This design was run with modified .lib files in place of the original ASAP7 PDK's. Gate delays, capacitances and power were changed (see the excerpt below), so these are not the results of the original ASAP7. The PDK's .lef, .gds and wire RC files are unchanged.

**src/rtl/bus_read_fifo.sv**
```systemverilog
`default_nettype none
// ============================================================================
// Module   : bus_read_fifo
// Purpose  : Receive-side queue for the shared 16-bit register bus. Captures
//            bus_in whenever ld_en is high and presents queued words to a
//            downstream consumer through a first-word-fall-through
//            valid/ready interface.
// Ports    : clk        - single clock, rising edge
//            reset      - synchronous, active-high
//            bus_in     - shared data bus, sampled only when ld_en=1
//            ld_en      - capture strobe
//            out_data   - head-of-queue word (0 when empty)
//            out_valid  - queue non-empty
//            out_ready  - consumer accepts head this cycle
//            full       - count == DEPTH
//            empty      - count == 0
//            count      - number of entries held
//            overflow   - sticky flag: a capture was dropped
// Revision : 1.0 - initial release
// ============================================================================
module bus_read_fifo #(
    parameter int WIDTH = 16,
    parameter int DEPTH = 4
) (
    input  logic                       clk,
    input  logic                       reset,
    input  logic [WIDTH-1:0]           bus_in,
    input  logic                       ld_en,
    output logic [WIDTH-1:0]           out_data,
    output logic                       out_valid,
    input  logic                       out_ready,
    output logic                       full,
    output logic                       empty,
    output logic [$clog2(DEPTH):0]     count,
    output logic                       overflow
);

    localparam int c_AW = $clog2(DEPTH);
    localparam int c_CW = c_AW + 1;
    localparam logic [c_CW-1:0] c_FULL_COUNT = c_CW'(DEPTH);

    // Storage is deliberately not reset; only pointers/count define contents.
    logic [WIDTH-1:0] r_mem_q [DEPTH];

    logic [c_AW-1:0]  r_wr_ptr_q,   w_wr_ptr_d;
    logic [c_AW-1:0]  r_rd_ptr_q,   w_rd_ptr_d;
    logic [c_CW-1:0]  r_count_q,    w_count_d;
    logic             r_overflow_q, w_overflow_d;

    logic             w_push;
    logic             w_pop;

    // Status flags come straight from the count register so they carry no
    // combinational path from ld_en or out_ready.
    assign empty     = (r_count_q == '0);
    assign full      = (r_count_q == c_FULL_COUNT);
    assign out_valid = ~empty;
    assign count     = r_count_q;
    assign overflow  = r_overflow_q;

    assign w_pop  = out_valid & out_ready;
    // A full queue still accepts a word if the head leaves in the same cycle.
    assign w_push = ld_en & (~full | w_pop);

    assign out_data = out_valid ? r_mem_q[r_rd_ptr_q] : '0;

    always_comb begin
        w_wr_ptr_d   = r_wr_ptr_q;
        w_rd_ptr_d   = r_rd_ptr_q;
        w_count_d    = r_count_q;
        w_overflow_d = r_overflow_q;

        if (w_push) begin
            w_wr_ptr_d = r_wr_ptr_q + c_AW'(1);
        end
        if (w_pop) begin
            w_rd_ptr_d = r_rd_ptr_q + c_AW'(1);
        end

        case ({w_push, w_pop})
            2'b10:   w_count_d = r_count_q + c_CW'(1);
            2'b01:   w_count_d = r_count_q - c_CW'(1);
            default: w_count_d = r_count_q;
        endcase

        // Capture requested but no room: the word is lost and we remember it.
        if (ld_en && !w_push) begin
            w_overflow_d = 1'b1;
        end
    end

    always_ff @(posedge clk) begin
        if (reset) begin
            r_wr_ptr_q   <= '0;
            r_rd_ptr_q   <= '0;
            r_count_q    <= '0;
            r_overflow_q <= 1'b0;
        end else begin
            r_wr_ptr_q   <= w_wr_ptr_d;
            r_rd_ptr_q   <= w_rd_ptr_d;
            r_count_q    <= w_count_d;
            r_overflow_q <= w_overflow_d;
        end
    end

    // Data written only on an accepted push outside reset, so a floating bus
    // or a word presented during reset never reaches storage.
    always_ff @(posedge clk) begin
        if (!reset && w_push) begin
            r_mem_q[r_wr_ptr_q] <= bus_in;
        end
    end

endmodule
`default_nettype wire

```
**config.mk**
```make
export PLATFORM = asap7
export DESIGN_NAME = bus_read_fifo
export DESIGN_NICKNAME = d
export VERILOG_FILES = /design/src/rtl/bus_read_fifo.sv
export SDC_FILE = /design/constraint.sdc
export NUM_CORES = 1
export LEC_CHECK = 0
export BC_NLDM_LIB_FILES = /design/modified/asap7sc7p5t_AO_RVT_FF_nldm_211120.lib /design/modified/asap7sc7p5t_INVBUF_RVT_FF_nldm_220122.lib /design/modified/asap7sc7p5t_OA_RVT_FF_nldm_211120.lib /design/modified/asap7sc7p5t_SIMPLE_RVT_FF_nldm_211120.lib /design/modified/asap7sc7p5t_SEQ_RVT_FF_nldm_220123.lib
export BUFFER_PORTS_ARGS = -buffer_cell BUFx2_ASAP7_75t_R
export CORE_MARGIN = 1.2
export CORE_UTILIZATION = 55
export CORNER = BC
export DETAILED_ROUTE_END_ITERATION = 8
export HOLD_SLACK_MARGIN = 8.0
export PLACE_DENSITY = 0.77
export SLEW_MARGIN = 20
export SYNTH_ARGS = -nofsm -noshare
export SYNTH_HDL_FRONTEND = slang
export SYNTH_SLANG_ARGS = --single-unit
export TNS_END_PERCENT = 5
```
**constraint.sdc**
```tcl
# times in ps, capacitances in fF
create_clock -name clk -period 520 [get_ports clk]
set_clock_uncertainty 15 [all_clocks]
set_input_delay 52 -clock clk [delete_from_list [all_inputs] [get_ports clk]]
set_output_delay 52 -clock clk [all_outputs]
set_load 0.5 [all_outputs]
```
**asap7_excerpts/config.mk**
```make
# From asap7/config.mk (excerpt)
# A value set with ?= is a default, which the design's own settings replace.
export DONT_USE_CELLS          = *x1p*_ASAP7* *xp*_ASAP7*
export DONT_USE_CELLS          += SDF* ICG*
export PLACE_DENSITY ?= 0.60
export MIN_ROUTING_LAYER       ?= M2
export MIN_CLK_ROUTING_LAYER   ?= M4
export MAX_ROUTING_LAYER       ?= M7
```
**asap7_excerpts/tech.lef**
```lef
# From asap7/lef/asap7_tech_1x_201209.lef (excerpt)
LAYER M2
  TYPE ROUTING ;
  DIRECTION HORIZONTAL ;
  WIDTH 0.018 ;
  PITCH 0.045 0.036 ;
END M2
LAYER M3
  TYPE ROUTING ;
  DIRECTION VERTICAL ;
  PITCH 0.036 ;
  WIDTH 0.018 ;
END M3
LAYER M4
  TYPE ROUTING ;
  DIRECTION HORIZONTAL ;
  PITCH 0.048 ;
  WIDTH 0.024 ;
END M4
LAYER M5
  TYPE ROUTING ;
  DIRECTION VERTICAL ;
  PITCH 0.048 ;
  WIDTH 0.024 ;
END M5
LAYER M6
  TYPE ROUTING ;
  DIRECTION HORIZONTAL ;
  PITCH 0.064 ;
  WIDTH 0.032 ;
END M6
LAYER M7
  TYPE ROUTING ;
  DIRECTION VERTICAL ;
  PITCH 0.064 ;
  WIDTH 0.032 ;
  TYPE ROUTING ;
  DIRECTION VERTICAL ;
END M7
# From asap7/lef/asap7sc7p5t_28_R_1x_220121a.lef (excerpt)
SITE asap7sc7p5t
  CLASS CORE ;
  SIZE 0.054 BY 0.270 ;
END asap7sc7p5t
```
**asap7_excerpts/setRC.tcl**
```tcl
# From asap7/setRC.tcl (excerpt)
# kohm/um and fF/um, for estimates until the routed wires are extracted.
set_layer_rc -layer M2 -resistance 4.62311E-02 -capacitance 1.84542E-01
set_layer_rc -layer M3 -resistance 3.63251E-02 -capacitance 1.53955E-01
set_layer_rc -layer M4 -resistance 2.03083E-02 -capacitance 1.89434E-01
set_layer_rc -layer M5 -resistance 1.93005E-02 -capacitance 1.71593E-01
set_layer_rc -layer M6 -resistance 1.18619E-02 -capacitance 1.76146E-01
set_layer_rc -layer M7 -resistance 1.25311E-02 -capacitance 1.47030E-01
set_wire_rc -signal -resistance 3.23151E-02 -capacitance 1.73323E-01
set_wire_rc -clock -resistance 5.13971E-02 -capacitance 1.44549E-01
```
**asap7_excerpts/modified/cells.lib**
```liberty
/* Modified .lib (not the original ASAP7 values) */
/* An excerpt, not the whole library; the values are the modified ones that the flow read. It holds,
   for a selection of cell families, the type with the most instances after synthesis of run 1. Some
   cells of the worst setup path after synthesis of run 1 are included. Delay tables are given for
   some arcs of that path, cut to the rows and columns near its slews and loads. Of an arc's
   conditions, only those that set its delay on the path are kept. Further tables are examples, with
   their first few index points only. Units and nominal conditions, the same in each file, are given
   once. Everything else is left out. */
/* /design/modified/asap7sc7p5t_AO_RVT_FF_nldm_211120.lib (modified) */
library (asap7sc7p5t_AO_RVT_FF_nldm_211120) {
  delay_model : table_lookup;
  capacitive_load_unit (1,ff);
  leakage_power_unit : "1pW";
  time_unit : "1ps";
  voltage_unit : "1V";
  nom_voltage : 0.77;
  lu_table_template (delay_template_7x7_x1) {
    variable_1 : input_net_transition;
    variable_2 : total_output_net_capacitance;
  }
  power_lut_template (power_template_7x7_x1) {
    variable_1 : input_transition_time;
    variable_2 : total_output_net_capacitance;
  }
  cell (AO21x1_ASAP7_75t_R) {
    area : 0.08748;
    leakage_power () {
      value : 122.202;
    }
    pin (Y) {
      direction : output;
      function : "(A1 * A2) + (B)";
      timing () {
        related_pin : "A1";
        timing_sense : positive_unate;
        timing_type : combinational;
        cell_rise (delay_template_7x7_x1) {
          index_1 ("5, 10, 20");
          index_2 ("0.72, 1.44, 2.88");
          values ( \
            "15.1358, 17.928, 22.9293", \
            "16.2135, 19.0103, 24.0049", \
            "17.9979, 20.8458, 25.8936" \
          );
        }
      }
      internal_power () {
        related_pin : "B";
        when : "(!A1 * !A2)";
        rise_power (power_template_7x7_x1) {
          index_1 ("5, 10, 20");
          index_2 ("0.72, 1.44");
          values ( \
            "0.0722465, 0.0756453", \
            "0.0687776, 0.0715743", \
            "0.0667464, 0.0692816" \
          );
        }
      }
    }
    pin (A1) {
      direction : input;
      capacitance : 0.638608;
    }
    pin (A2) {
      direction : input;
      capacitance : 0.653198;
    }
    pin (B) {
      direction : input;
      capacitance : 0.653497;
    }
  }
}
/* /design/modified/asap7sc7p5t_INVBUF_RVT_FF_nldm_220122.lib (modified) */
library (asap7sc7p5t_INVBUF_RVT_FF_nldm_211120) {
  lu_table_template (delay_template_7x7_x1) {
    variable_1 : input_net_transition;
    variable_2 : total_output_net_capacitance;
  }
  cell (BUFx2_ASAP7_75t_R) {
    area : 0.0729;
    leakage_power () {
      value : 167.869;
    }
    pin (Y) {
      direction : output;
      function : "A";
      timing () {
        related_pin : "A";
        timing_sense : positive_unate;
        timing_type : combinational;
        cell_fall (delay_template_7x7_x1) {
          index_1 ("20, 40");
          index_2 ("2.88, 5.76, 11.52");
          values ( \
            "25.2705, 29.9687, 38.5218", \
            "31.3265, 36.1849, 44.8504" \
          );
        }
      }
    }
    pin (A) {
      direction : input;
      capacitance : 0.571272;
    }
  }
  cell (INVx1_ASAP7_75t_R) {
    area : 0.04374;
    leakage_power () {
      value : 65.5586;
    }
    pin (Y) {
      direction : output;
      function : "!A";
      timing () {
        related_pin : "A";
        timing_sense : negative_unate;
        timing_type : combinational;
        cell_fall (delay_template_7x7_x1) {
          index_1 ("10, 20, 40, 80");
          index_2 ("2.88, 5.76");
          values ( \
            "16.3724, 25.8834", \
            "20.6768, 30.5988", \
            "26.9198, 39.2399", \
            "34.5902, 51.3027" \
          );
        }
      }
    }
    pin (A) {
      direction : input;
      capacitance : 0.881994;
    }
  }
}
/* /design/modified/asap7sc7p5t_OA_RVT_FF_nldm_211120.lib (modified) */
library (asap7sc7p5t_OA_RVT_FF_nldm_211120) {
  lu_table_template (delay_template_7x7_x1) {
    variable_1 : input_net_transition;
    variable_2 : total_output_net_capacitance;
  }
  power_lut_template (power_template_7x7_x1) {
    variable_1 : input_transition_time;
    variable_2 : total_output_net_capacitance;
  }
  cell (OA211x2_ASAP7_75t_R) {
    area : 0.11664;
    pin (Y) {
      direction : output;
      function : "(A1 * B * C) + (A2 * B * C)";
      timing () {
        related_pin : "C";
        timing_sense : positive_unate;
        timing_type : combinational;
        when : "(A1 * A2 * B)";
        cell_fall (delay_template_7x7_x1) {
          index_1 ("20, 40");
          index_2 ("1.44, 2.88");
          values ( \
            "53.6782, 58.5882", \
            "65.5973, 70.5106" \
          );
        }
      }
    }
    pin (A1) {
      direction : input;
      capacitance : 0.627753;
    }
    pin (A2) {
      direction : input;
      capacitance : 0.661686;
    }
    pin (B) {
      direction : input;
      capacitance : 0.50694;
    }
    pin (C) {
      direction : input;
      capacitance : 0.518823;
    }
  }
  cell (OA21x2_ASAP7_75t_R) {
    area : 0.10206;
    leakage_power () {
      value : 134.968;
    }
    pin (Y) {
      direction : output;
      function : "(A1 * B) + (A2 * B)";
      internal_power () {
        related_pin : "B";
        when : "(!A1 * A2)";
        rise_power (power_template_7x7_x1) {
          index_1 ("5, 10");
          index_2 ("1.44, 2.88");
          values ( \
            "0.205623, 0.215139", \
            "0.200036, 0.20892" \
          );
        }
      }
    }
    pin (A1) {
      direction : input;
      capacitance : 0.717294;
    }
    pin (A2) {
      direction : input;
      capacitance : 0.752248;
    }
    pin (B) {
      direction : input;
      capacitance : 0.738132;
    }
  }
}
/* /design/modified/asap7sc7p5t_SIMPLE_RVT_FF_nldm_211120.lib (modified) */
library (asap7sc7p5t_SIMPLE_RVT_FF_nldm_250407) {
  lu_table_template (delay_template_7x7) {
    variable_1 : input_net_transition;
    variable_2 : total_output_net_capacitance;
  }
  cell (AND4x1_ASAP7_75t_R) {
    area : 0.10206;
    cell_leakage_power : 106.486;
    leakage_power () {
      value : 106.486;
    }
    pin (Y) {
      direction : output;
      function : "(A * B * C * D)";
      timing () {
        related_pin : "A";
        timing_sense : positive_unate;
        timing_type : combinational;
        cell_rise (delay_template_7x7) {
          index_1 ("5, 10, 20");
          index_2 ("0.72, 1.44, 2.88");
          values ( \
            "21.6991, 24.9883, 30.5098", \
            "23.0188, 26.3065, 31.8142", \
            "25.9727, 29.2456, 34.7366" \
          );
        }
      }
    }
    pin (A) {
      direction : input;
      capacitance : 0.637862;
    }
    pin (B) {
      direction : input;
      capacitance : 0.595443;
    }
    pin (C) {
      direction : input;
      capacitance : 0.593748;
    }
    pin (D) {
      direction : input;
      capacitance : 0.611154;
    }
  }
  cell (NAND2x1_ASAP7_75t_R) {
    area : 0.08748;
    cell_leakage_power : 149.697;
    leakage_power () {
      value : 149.697;
    }
    pin (Y) {
      direction : output;
      function : "(!A) + (!B)";
      timing () {
        related_pin : "A";
        timing_sense : negative_unate;
        timing_type : combinational;
        cell_rise (delay_template_7x7) {
          index_1 ("5, 10, 20");
          index_2 ("0.72, 1.44, 2.88");
          values ( \
            "7.75494, 9.7572, 13.6493", \
            "9.39398, 11.4082, 15.3268", \
            "12.2943, 14.6909, 18.764" \
          );
        }
      }
    }
    pin (A) {
      direction : input;
      capacitance : 0.981872;
    }
    pin (B) {
      direction : input;
      capacitance : 0.9833;
    }
  }
  cell (NOR2x1_ASAP7_75t_R) {
    area : 0.08748;
    cell_leakage_power : 61.9284;
    leakage_power () {
      value : 61.9284;
    }
    pin (Y) {
      direction : output;
      function : "(!A * !B)";
      timing () {
        related_pin : "A";
        timing_sense : negative_unate;
        timing_type : combinational;
        cell_rise (delay_template_7x7) {
          index_1 ("5, 10");
          index_2 ("0.72, 1.44, 2.88");
          values ( \
            "6.72714, 8.60009, 12.2633", \
            "7.93548, 9.86821, 13.5498" \
          );
        }
      }
    }
    pin (A) {
      direction : input;
      capacitance : 1.1657;
    }
    pin (B) {
      direction : input;
      capacitance : 1.18148;
    }
  }
  cell (OR4x1_ASAP7_75t_R) {
    area : 0.10206;
    cell_leakage_power : 79.2165;
    leakage_power () {
      value : 79.2165;
    }
    pin (Y) {
      direction : output;
      function : "(A) + (B) + (C) + (D)";
      timing () {
        related_pin : "A";
        timing_sense : positive_unate;
        timing_type : combinational;
        cell_rise (delay_template_7x7) {
          index_1 ("5, 10");
          index_2 ("0.72, 1.44, 2.88");
          values ( \
            "9.46495, 11.4192, 15.0843", \
            "10.8173, 12.7739, 16.4497" \
          );
        }
      }
    }
    pin (A) {
      direction : input;
      capacitance : 0.643791;
    }
    pin (B) {
      direction : input;
      capacitance : 0.601372;
    }
    pin (C) {
      direction : input;
      capacitance : 0.600087;
    }
    pin (D) {
      direction : input;
      capacitance : 0.617834;
    }
  }
  cell (XOR2x2_ASAP7_75t_R) {
    area : 0.16038;
    cell_leakage_power : 328.058;
    leakage_power () {
      value : 328.058;
    }
    pin (Y) {
      direction : output;
      function : "(A * !B) + (!A * B)";
      timing () {
        related_pin : "A";
        timing_sense : non_unate;
        timing_type : combinational;
        cell_rise (delay_template_7x7) {
          index_1 ("5, 10, 20");
          index_2 ("1.44, 2.88");
          values ( \
            "30.9816, 34.449", \
            "32.9496, 36.4225", \
            "36.3722, 39.848" \
          );
        }
      }
    }
    pin (A) {
      direction : input;
      capacitance : 1.13524;
    }
    pin (B) {
      direction : input;
      capacitance : 1.23318;
    }
  }
}
/* /design/modified/asap7sc7p5t_SEQ_RVT_FF_nldm_220123.lib (modified) */
library (asap7sc7p5t_SEQ_RVT_FF_nldm_220123) {
  lu_table_template (delay_template_7x7) {
    variable_1 : input_net_transition;
    variable_2 : total_output_net_capacitance;
  }
  power_lut_template (passive_power_template_7x1) {
    variable_1 : input_transition_time;
  }
  cell (DFFHQNx1_ASAP7_75t_R) {
    area : 0.2916;
    leakage_power () {
      value : 308.931;
    }
    pin (QN) {
      direction : output;
      function : "IQN";
      timing () {
        related_pin : "CLK";
        timing_sense : non_unate;
        timing_type : rising_edge;
        cell_rise (delay_template_7x7) {
          index_1 ("5, 10, 20");
          index_2 ("2.88, 5.76");
          values ( \
            "44.6595, 54.232", \
            "46.2758, 55.8698", \
            "49.0042, 58.5782" \
          );
        }
      }
    }
    pin (CLK) {
      direction : input;
      capacitance : 0.558551;
      internal_power () {
        when : "(!D * !QN)";
        fall_power (passive_power_template_7x1) {
          index_1 ("5, 10");
          values ( \
            "0.489058, 0.485111" \
          );
        }
      }
    }
    pin (D) {
      direction : input;
      capacitance : 0.664844;
    }
    ff (IQN,IQNN) {
      clocked_on : "CLK";
      next_state : "!D";
    }
  }
}
```
The following results are with the modified .lib, not the original.
# == After elaboration in Yosys (flattened, before gate mapping) ==
# Memories as Yosys holds them, arrays and structs flattened. A register that Yosys moved wholly into a read port is not among the register bits.
# Cells that the tools add are included.
# word_totals
inputBits,20
ram_bits,64
mem_count,1
ff_bits,8
# memory_table
name,depth,width,read_ports,rd_ports_with_merged_regs,wr,line,text
r_mem_q,4,16,1,1,1,43,logic [WIDTH-1:0] r_mem_q [DEPTH];
# classes
n_addsub,4
n_mux,6
n_bitwise,5
n_eq_ne,3
n_reduce_logical,6
# ops
cell,n
16-bit 2-to-1 mux,1
3-bit one-hot mux with 2 select lines,1
"2-bit by 1-bit adder with 2-bit output, second input constant",2
2-bit 2-to-1 mux,2
"3-bit by 1-bit adder with 3-bit output, second input constant",1
"3-bit equality test, second input constant",1
3-bit logical NOT,1
"3-bit by 1-bit subtractor with 3-bit output, second input constant",1
1-bit AND,2
"2-bit by 1-bit equality test with 1-bit output, second input constant",1
"2-bit equality test, second input constant",1
1-bit logical AND,2
1-bit logical NOT,2
1-bit 2-to-1 mux,2
1-bit inverter,2
2-bit nonzero test,1
1-bit bitwise OR,1

# == Logic depth before layout (Yosys ltp) ==
# Gate-level depths: netlist of run 1.
# logic_depth
depth_word,8
mapped_depth,7

# == Least setup slack after synthesis of run 1 ==
# OpenSTA, ideal clock, no wires.
# synth_path
kind,register -> output
start,reg with a tool-made name
end,out out_data[10]
path_stages_with_launch,5
t_required_ps,453.0
t_arrival_ps,193.1
slack_ps,259.9
cell_sequence,DFFHQNx1 INVx1 BUFx2 OA211x2 OA21x2
# synth_rtl
item,line,text
to (decl),29,"output logic [WIDTH-1:0] out_data,"

# == Cells and area after synthesis of run 1, for the excerpt's cell types ==
# synth_cells_by_type
lib_cell,n,area_um2
DFFHQNx1,74,21.578
INVx1,60,2.624
AO21x1,49,4.287
OA21x2,37,3.776
NAND2x1,36,3.149
OA211x2,34,3.966
AND4x1,33,3.368
BUFx2,27,1.968
OR4x1,17,1.735
XOR2x2,3,0.481
NOR2x1,3,0.262
types not in the excerpt (13),50,5.190
all cells,423,52.386

# == Worst setup path after synthesis of run 1, arc by arc ==
# OpenSTA, ideal clock, no wires.
# synth_launch
kind,register -> output
launch_clk_at_ps,0.0
# synth_path_arcs
lib_cell,pins,edge_in_out,input_slew_ps,fanout,load_fF,cell_delay_ps,out_arrival_ps
DFFHQNx1,CLK -> QN,rise -> rise,0.0,8,4.57,48.6,48.6
INVx1,A -> Y,rise -> fall,37.1,7,3.63,29.1,77.8
BUFx2,A -> Y,fall -> fall,36.8,10,5.09,34.1,111.8
OA211x2,C -> Y,fall -> fall,20.5,1,0.72,51.5,163.3
OA21x2,A1 -> Y,fall -> fall,15.9,1,0.50,29.8,193.1
# synth_capture
t_arrival_ps,193.1
t_required_ps,453.0
slack_ps,259.9

The following results are with the modified .lib, not the original.
==> reports/metrics.cfg, run 1 <==
[run_status]
outcome=complete, no violations

[logic_synthesis]
synth.top_cell.area_share_pct=41.2
yosys-top-cells-area=DFFHQNx1 41%, AO21x1 8.2%, OA211x2 7.6%
ys_seq_elements=74
netlist_area_um2=52.4
synth_area_leader_cell=DFFHQNx1
ys_seq_area_share_pct=41.2
netlist_instances=423
ys_warn_count=1
ys_types=24
synth.avg_cell_area_um2=0.124
syn-num-nets=443

[critical_path]
critical_path_depth=4
critPathMaxFanout=17
cp.arrival_ps=381
r2r_cells=4
crit_family=compound AO/OA/AOI/OAI gates
crit_path_max_incr_delay_ps=96
slowest_stage=OA211x2
path_buf_inv=2
setup.worst_path.start_class=register
end_kind=output pin
reg2reg_from=count[2]$_SDFFE_PP0P_
cp.required_ps=453
cp_cell_sequence=INVx1, OA211x2, OA21x2, BUFx2
crit_type=reg2out

[grt]
grt_pass1_vias=3597
overflow=0
grt_use_total_pct=8.69
grt_pass1_wl_mm=1.70
grt_max_degree=65

[clock_tree]
cts_tree=done
clockBufferDepth=2
clkTransAtPathRegs_ps=37
root_buffer=BUFx2
htreeDepth=3
clock-sinks=74
cts_buffers=9
clk-insertion-delay-late_ps=60
post_cts_resized=0

[power_and_ir_drop]
p_leak_nw=58.2
p_per_area_nw_per_um2=8720
peakVddDrop_mv=2.34

[route]
antenna_left=0
wl_per_cell_um=1.93
wirelength_mm=1.04
viasPerCell=7.29
firstDrtPassIters=4
first_iter_violations=93
drc_errors=0
vias=3909

[die]
die_w_um=12.2
die_h_um=12.2
design.core.area_um2=91.3
fp-row-count=35
dieArea_um2=148
ios=43
initial_core_util_pct=57.4

[layout]
final_net_count=481
fill_cells=528
utilization_pct=62.8
layout-drive-gt1-share_pct=35.2
diodes=0
regArea_um2=21.6
area_growth_pct=9.57
multi_input_area_um2=25.3

[timing]
tns_ps=0
max-slew-margin-rel_pct=30.3
min_period_ps=448
hold_viol=0
period_share_pct=86.1
rsz0062_at_grt=no
fmax_mhz=2230
drv_slew=0
tightest_slew_ps=223
setup_viol=0

[placement]
hpwl_um=633
routabilityCongestion=0.539
port_buffers=42

[hold_path]
min_path_type=in2reg
hold_start=bus_in[0]
hold-path-cell-count=3

[run]
drv_cap=0

[final timing paths]
check,end,slack [ps]
worst min register to register,r_mem_q[1][4]$_DFFE_PP_,41
worst max-delay path,out_data[15],72
worst max register to register,r_mem_q[3][10]$_DFFE_PP_,196
worst min-delay path,r_mem_q[1][0]$_DFFE_PP_,14
[cell usage in the layout (no fill, tap or decap)]
master	count
XOR2x2	3
BUFx4f	1
INVx4	1
INVx1	60
OA21x2	37
INVx2	3
NOR2x1	3
AND3x2	1
NAND2x1	36
DFFHQNx1	73
OA33x2	1
OAI21x1	1
OR2x2	1
AND2x2	6
OA211x2	34
OR3x1	8
AND4x1	33
DFFHQNx2	1
INVx3	2
AND3x1	6
BUFx2	69
AO21x1	49
BUFx3	3
OR4x1	17
AO211x2	1
AOI21x1	16
[metal layers]
metal | global-route usage [%] | vias to the layer above | wire length (um)
M7 | 0 | - | 0
M6 | 0 | 0 | 0
M5 | 2.67 | 0 | 31
M4 | 2.33 | 41 | 103
M3 | 17.1 | 255 | 495
M2 | 20.2 | 2069 | 406
M1 | - | 1544 | -
[worst reg2reg max path, stage delays in order, from the launching register on]
cell and delay, ps:
DFFHQNx1 66, OR2x2 26, OA211x2 93, AND3x2 65, OA21x2 48
[sequential cells by signal, indices dropped and copies added (netlist names), named ones only]
register and count:
r_mem_q 64, count 3, r_rd_ptr_q 2, overflow 1
r_wr_ptr_q 2
[cell usage after synthesis (all sizes together)]
cell type,n
OA211,34
DFFHQN,74
AO211,1
INV,61
AO21,49
AND2,6
OA21,37
OR2,1
AND4,33
OR3,8
OR4,17
AND3,7
OAI21,1
BUF,35
NOR2,3
OA33,1
NAND2,36
AOI21,16
XOR2,3
[what timing repair did]
| action | in CTS | in global routing |
|---|---|---|
| hold buffers | 17 | 0 |
| setup buffers | 0 | 0 |
| endpoints found under the hold margin | 17 | 0 |
[through the flow]
stage               total power, mW  instance area [um^2]  cells  worst slack, ps  hold WS, ps
finish                        0.501                  57.4    536             72.3         13.7
global route                  0.520                  57.4    536             59.3         10.8
CTS                           0.501                  57.4    536             76.6         13.3
detailed placement            0.394                  55.0    503              146         39.4
global placement              0.392                  55.0    503              147         39.0
floorplan                     0.371                  52.4    423              260         38.2
[where the power goes]
group	leakage, nW	total [mW]	switching, mW	internal [mW]
sequential	24.0	0.239	0.0336	0.205
clock	1.43	0.109	0.0831	0.0261
combinational	32.7	0.152	0.0801	0.0723
[logic make-up after synthesis]
logic type,after synthesis,share of synthesized area (%)
AO/OA/AOI/OAI,139,27.5
XOR/XNOR,3,0.918
buffers and inverters,96,10.5
flip-flops,74,41.2
AND/OR/NAND/NOR,111,20.0
[cell type report]
| class | instances | area share (%) |
|---|---|---|
| clock buffers | 11 | 1.47 |
| clock inverters | 5 | 0.584 |
| well taps | 70 | 3.56 |
| multi-input cells | 253 | 44.1 |
| repair buffers | 62 | 7.95 |
| inverters | 61 | 4.70 |
| flip-flops and latches | 74 | 37.6 |
Note: power is estimated with default switching activity, not from simulation.
==> inputs of run 2 (changes only) <==
--- a/config.mk
+++ b/config.mk
@@ -5,8 +5,10 @@
 export SDC_FILE = /design/constraint.sdc
 export NUM_CORES = 1
 export LEC_CHECK = 0
+export ABC_AREA = 1
 export BC_NLDM_LIB_FILES = /design/modified/asap7sc7p5t_AO_RVT_FF_nldm_211120.lib /design/modified/asap7sc7p5t_INVBUF_RVT_FF_nldm_220122.lib /design/modified/asap7sc7p5t_OA_RVT_FF_nldm_211120.lib /design/modified/asap7sc7p5t_SIMPLE_RVT_FF_nldm_211120.lib /design/modified/asap7sc7p5t_SEQ_RVT_FF_nldm_220123.lib
 export BUFFER_PORTS_ARGS = -buffer_cell BUFx2_ASAP7_75t_R
+export CAP_MARGIN = 10
 export CORE_MARGIN = 1.2
 export CORE_UTILIZATION = 55
 export CORNER = BC
The following results are with the modified .lib, not the original.
==> run 2 against run 1 <==
First-iteration DRC count down 49%. Largest power group unchanged. Cell area hardly changed. Clock power up 42%. Register-to-register slack improved by 41 ps. Critical path type unchanged. Sequential cell count is the same. Sequential share of layout area hardly changed. Combinational power down 15%. Area after synthesis fell by 1.0%. Power increased by 4.5%. Maximum frequency is 7.6% higher. Largest cell class unchanged. Global-route usage fell by 1.5 points. Die area fell by 0.82%.
==> reports/metrics.cfg, run 2 <==
[layout]
area_growth_pct=10.7
largest_reg_flops=64
layout_common_cells=82 x AOI21x1, 80 x BUFx2, 79 x NOR2x1
final_net_count=448
layout-drive-gt1-share_pct=24.2
layout_commonest_cell=AOI21x1
top_register=r_mem_q
diodes=0

[clock_tree]
post_cts_resized=0
clockBufferDepth=2
cts_tree=done
cts_buffers=9
clkTransAtPathRegs_ps=41
clock-sinks=74
root_buffer=BUFx2
htreeDepth=3
clk-insertion-delay-late_ps=63

[grt]
top_usage_layer=M2
grt_pass1_vias=3128
grt.m3_usage_pct=14.1
overflow=0
m2_usage_pct=15.7
grt_max_degree=34
grt_use_total_pct=7.17
grt_pass1_wl_mm=1.40
m4_usage_pct=3.09

[logic_synthesis]
ys_types=22
synth.avg_cell_area_um2=0.140
netlist_area_um2=51.8
ys_seq_area_share_pct=41.6
synth-async-reset-ratio_pct=0
syn-num-nets=390
synth_area_leader_cell=DFFHQNx1
synthTopCellsByCount=82 x AOI21x1, 79 x NOR2x1, 74 x DFFHQNx1, 68 x AO21x1, 12 x INVx1
yosys-top-cells-area=DFFHQNx1 42%, AOI21x1 18%, NOR2x1 13%
synth.top_cell.area_share_pct=41.6
ys_seq_elements=74
yosysMostFrequentCell=AOI21x1
ys.flop_type=DFFHQNx1
ys_warn_count=1
netlist_instances=370

[timing]
tightest_slew_ps=149
max-slew-margin-rel_pct=53.3
fmax_mhz=2400
rsz0062_at_grt=no
tns_ps=0
drv_slew=0
hold_viol=0
min_period_ps=416
setup_viol=0
timing.final.ws_setup_ps=104
period_share_pct=80.0

[route]
firstDrtPassIters=3
wl_per_cell_um=1.61
antenna_left=0
vias=3183
drc_errors=0
viasPerCell=6.33
first_iter_violations=47
wirelength_um=809

[critical_path]
cp.required_ps=453
slowest_stage=INVx1
end_kind=output pin
cpMostUsedCell=BUFx3
crit_family=buffers and inverters
setup.worst_path.start_class=register
crit_type=reg2out
crit_path_max_incr_delay_ps=72
cp_cell_sequence=BUFx3, INVx1, BUFx3, AO21x1, AOI21x1, BUFx2
path_buf_inv=4
critPathMaxFanout=33
cp.arrival_ps=349

[power_and_ir_drop]
peakVddDrop_mv=2.68
p_leak_nw=55.9
p_per_area_nw_per_um2=9110

[die]
fp-row-count=35
dieArea_um2=147
initial_core_util_pct=56.8
die_h_um=12.1
die_w_um=12.1
ios=43
design.core.area_um2=91.3

[placement]
hpwl_um=571
port_buffers=42
routabilityCongestion=0.512
dpl_worst_slack_ps=183

[hold_path]
min_path_type=in2reg

[run]
drv_cap=0

[run_status]
outcome=complete, no violations

run 2: changes by cell type in the layout (fill, tap and decap cells not counted), sizes merged, moves of 11 or more:
| cell | change |
|---|---|
| OA21 | -36 |
| NOR2 | +78 |
| BUF | +11 |
| AND4 | -33 |
| INV | -48 |
| OA211 | -34 |
| NAND2 | -22 |
| AO21 | +19 |
| OR4 | -16 |
| AOI21 | +66 |
run 2: repair_timing:
item                                    4_1_cts  5_1_grt
endpoints found under the hold margin        68       26
endpoints found under the setup margin        0        0
setup buffers                                 0        0
hold buffers                                 21        8
run 2: path summary, 6_finish.rpt:
kind,start,to,slack [ps],cells past startpoint
hold / removal,bus_in[13],r_mem_q[1][13]$_DFFE_PP_,11,4
hold reg to reg,r_mem_q[0][6]$_DFFE_PP_,r_mem_q[0][6]$_DFFE_PP_,27,1
setup / recovery,register,out_data[2],104,6
setup reg to reg,count[1]$_SDFFE_PP0P_,r_mem_q[1][13]$_DFFE_PP_,237,8
run 2: layout make-up:
| class | instances | area [um^2] |
|---|---|---|
| fillers | 510 | 34.0 |
| multi-input cells | 257 | 25.9 |
| flip-flops and latches | 74 | 21.6 |
| repair buffers | 73 | 5.35 |
| well taps | 70 | 2.04 |
| clock buffers | 11 | 1.53 |
| inverters | 13 | 0.583 |
| clock inverters | 5 | 0.437 |
run 2: where the power goes:
part | switching, mW | internal, mW | total (mW) | leakage, nW
Combinational | 0.0755 | 0.0532 | 0.129 | 31.1
Clock | 0.0927 | 0.0623 | 0.155 | 3.17
Sequential | 0.0408 | 0.198 | 0.239 | 21.7
Total | 0.209 | 0.314 | 0.523 | 55.9
run 2: kinds of logic after synthesis:
logic type | count (synthesis) | share of synthesized area, %
flip-flops | 74 | 41.6
AND/OR/NAND/NOR | 104 | 19.2
buffers and inverters | 39 | 8.49
XOR/XNOR | 2 | 0.619
AO/OA/AOI/OAI | 151 | 30.1
run 2: layer usage:
metal / vias to the layer above / wire [um]
M1: 1348 / -
M2: 1698 / 339
M3: 104 / 385
M4: 33 / 56
M5: 0 / 27
M6: 0 / 0
M7: - / 0
run 2: through the flow:
step	hold WS (ps)	util (%)	std cells	power [mW]	instance area, um^2
after detailed placement	25.3	58.4	458	0.372	53.3
after global routing	8.04	62.8	503	0.544	57.4
after CTS	8.43	62.2	495	0.525	56.8
final	11.0	62.8	503	0.523	57.4
after floorplan	23.2	-	370	0.343	51.8
after global placement	24.9	58.4	458	0.369	53.3
run 2: tightest hold or removal path, cell delays in order:
cell and delay (ps):
BUFx2 13, BUFx2 21, NOR2x1 9, AOI21x1 7
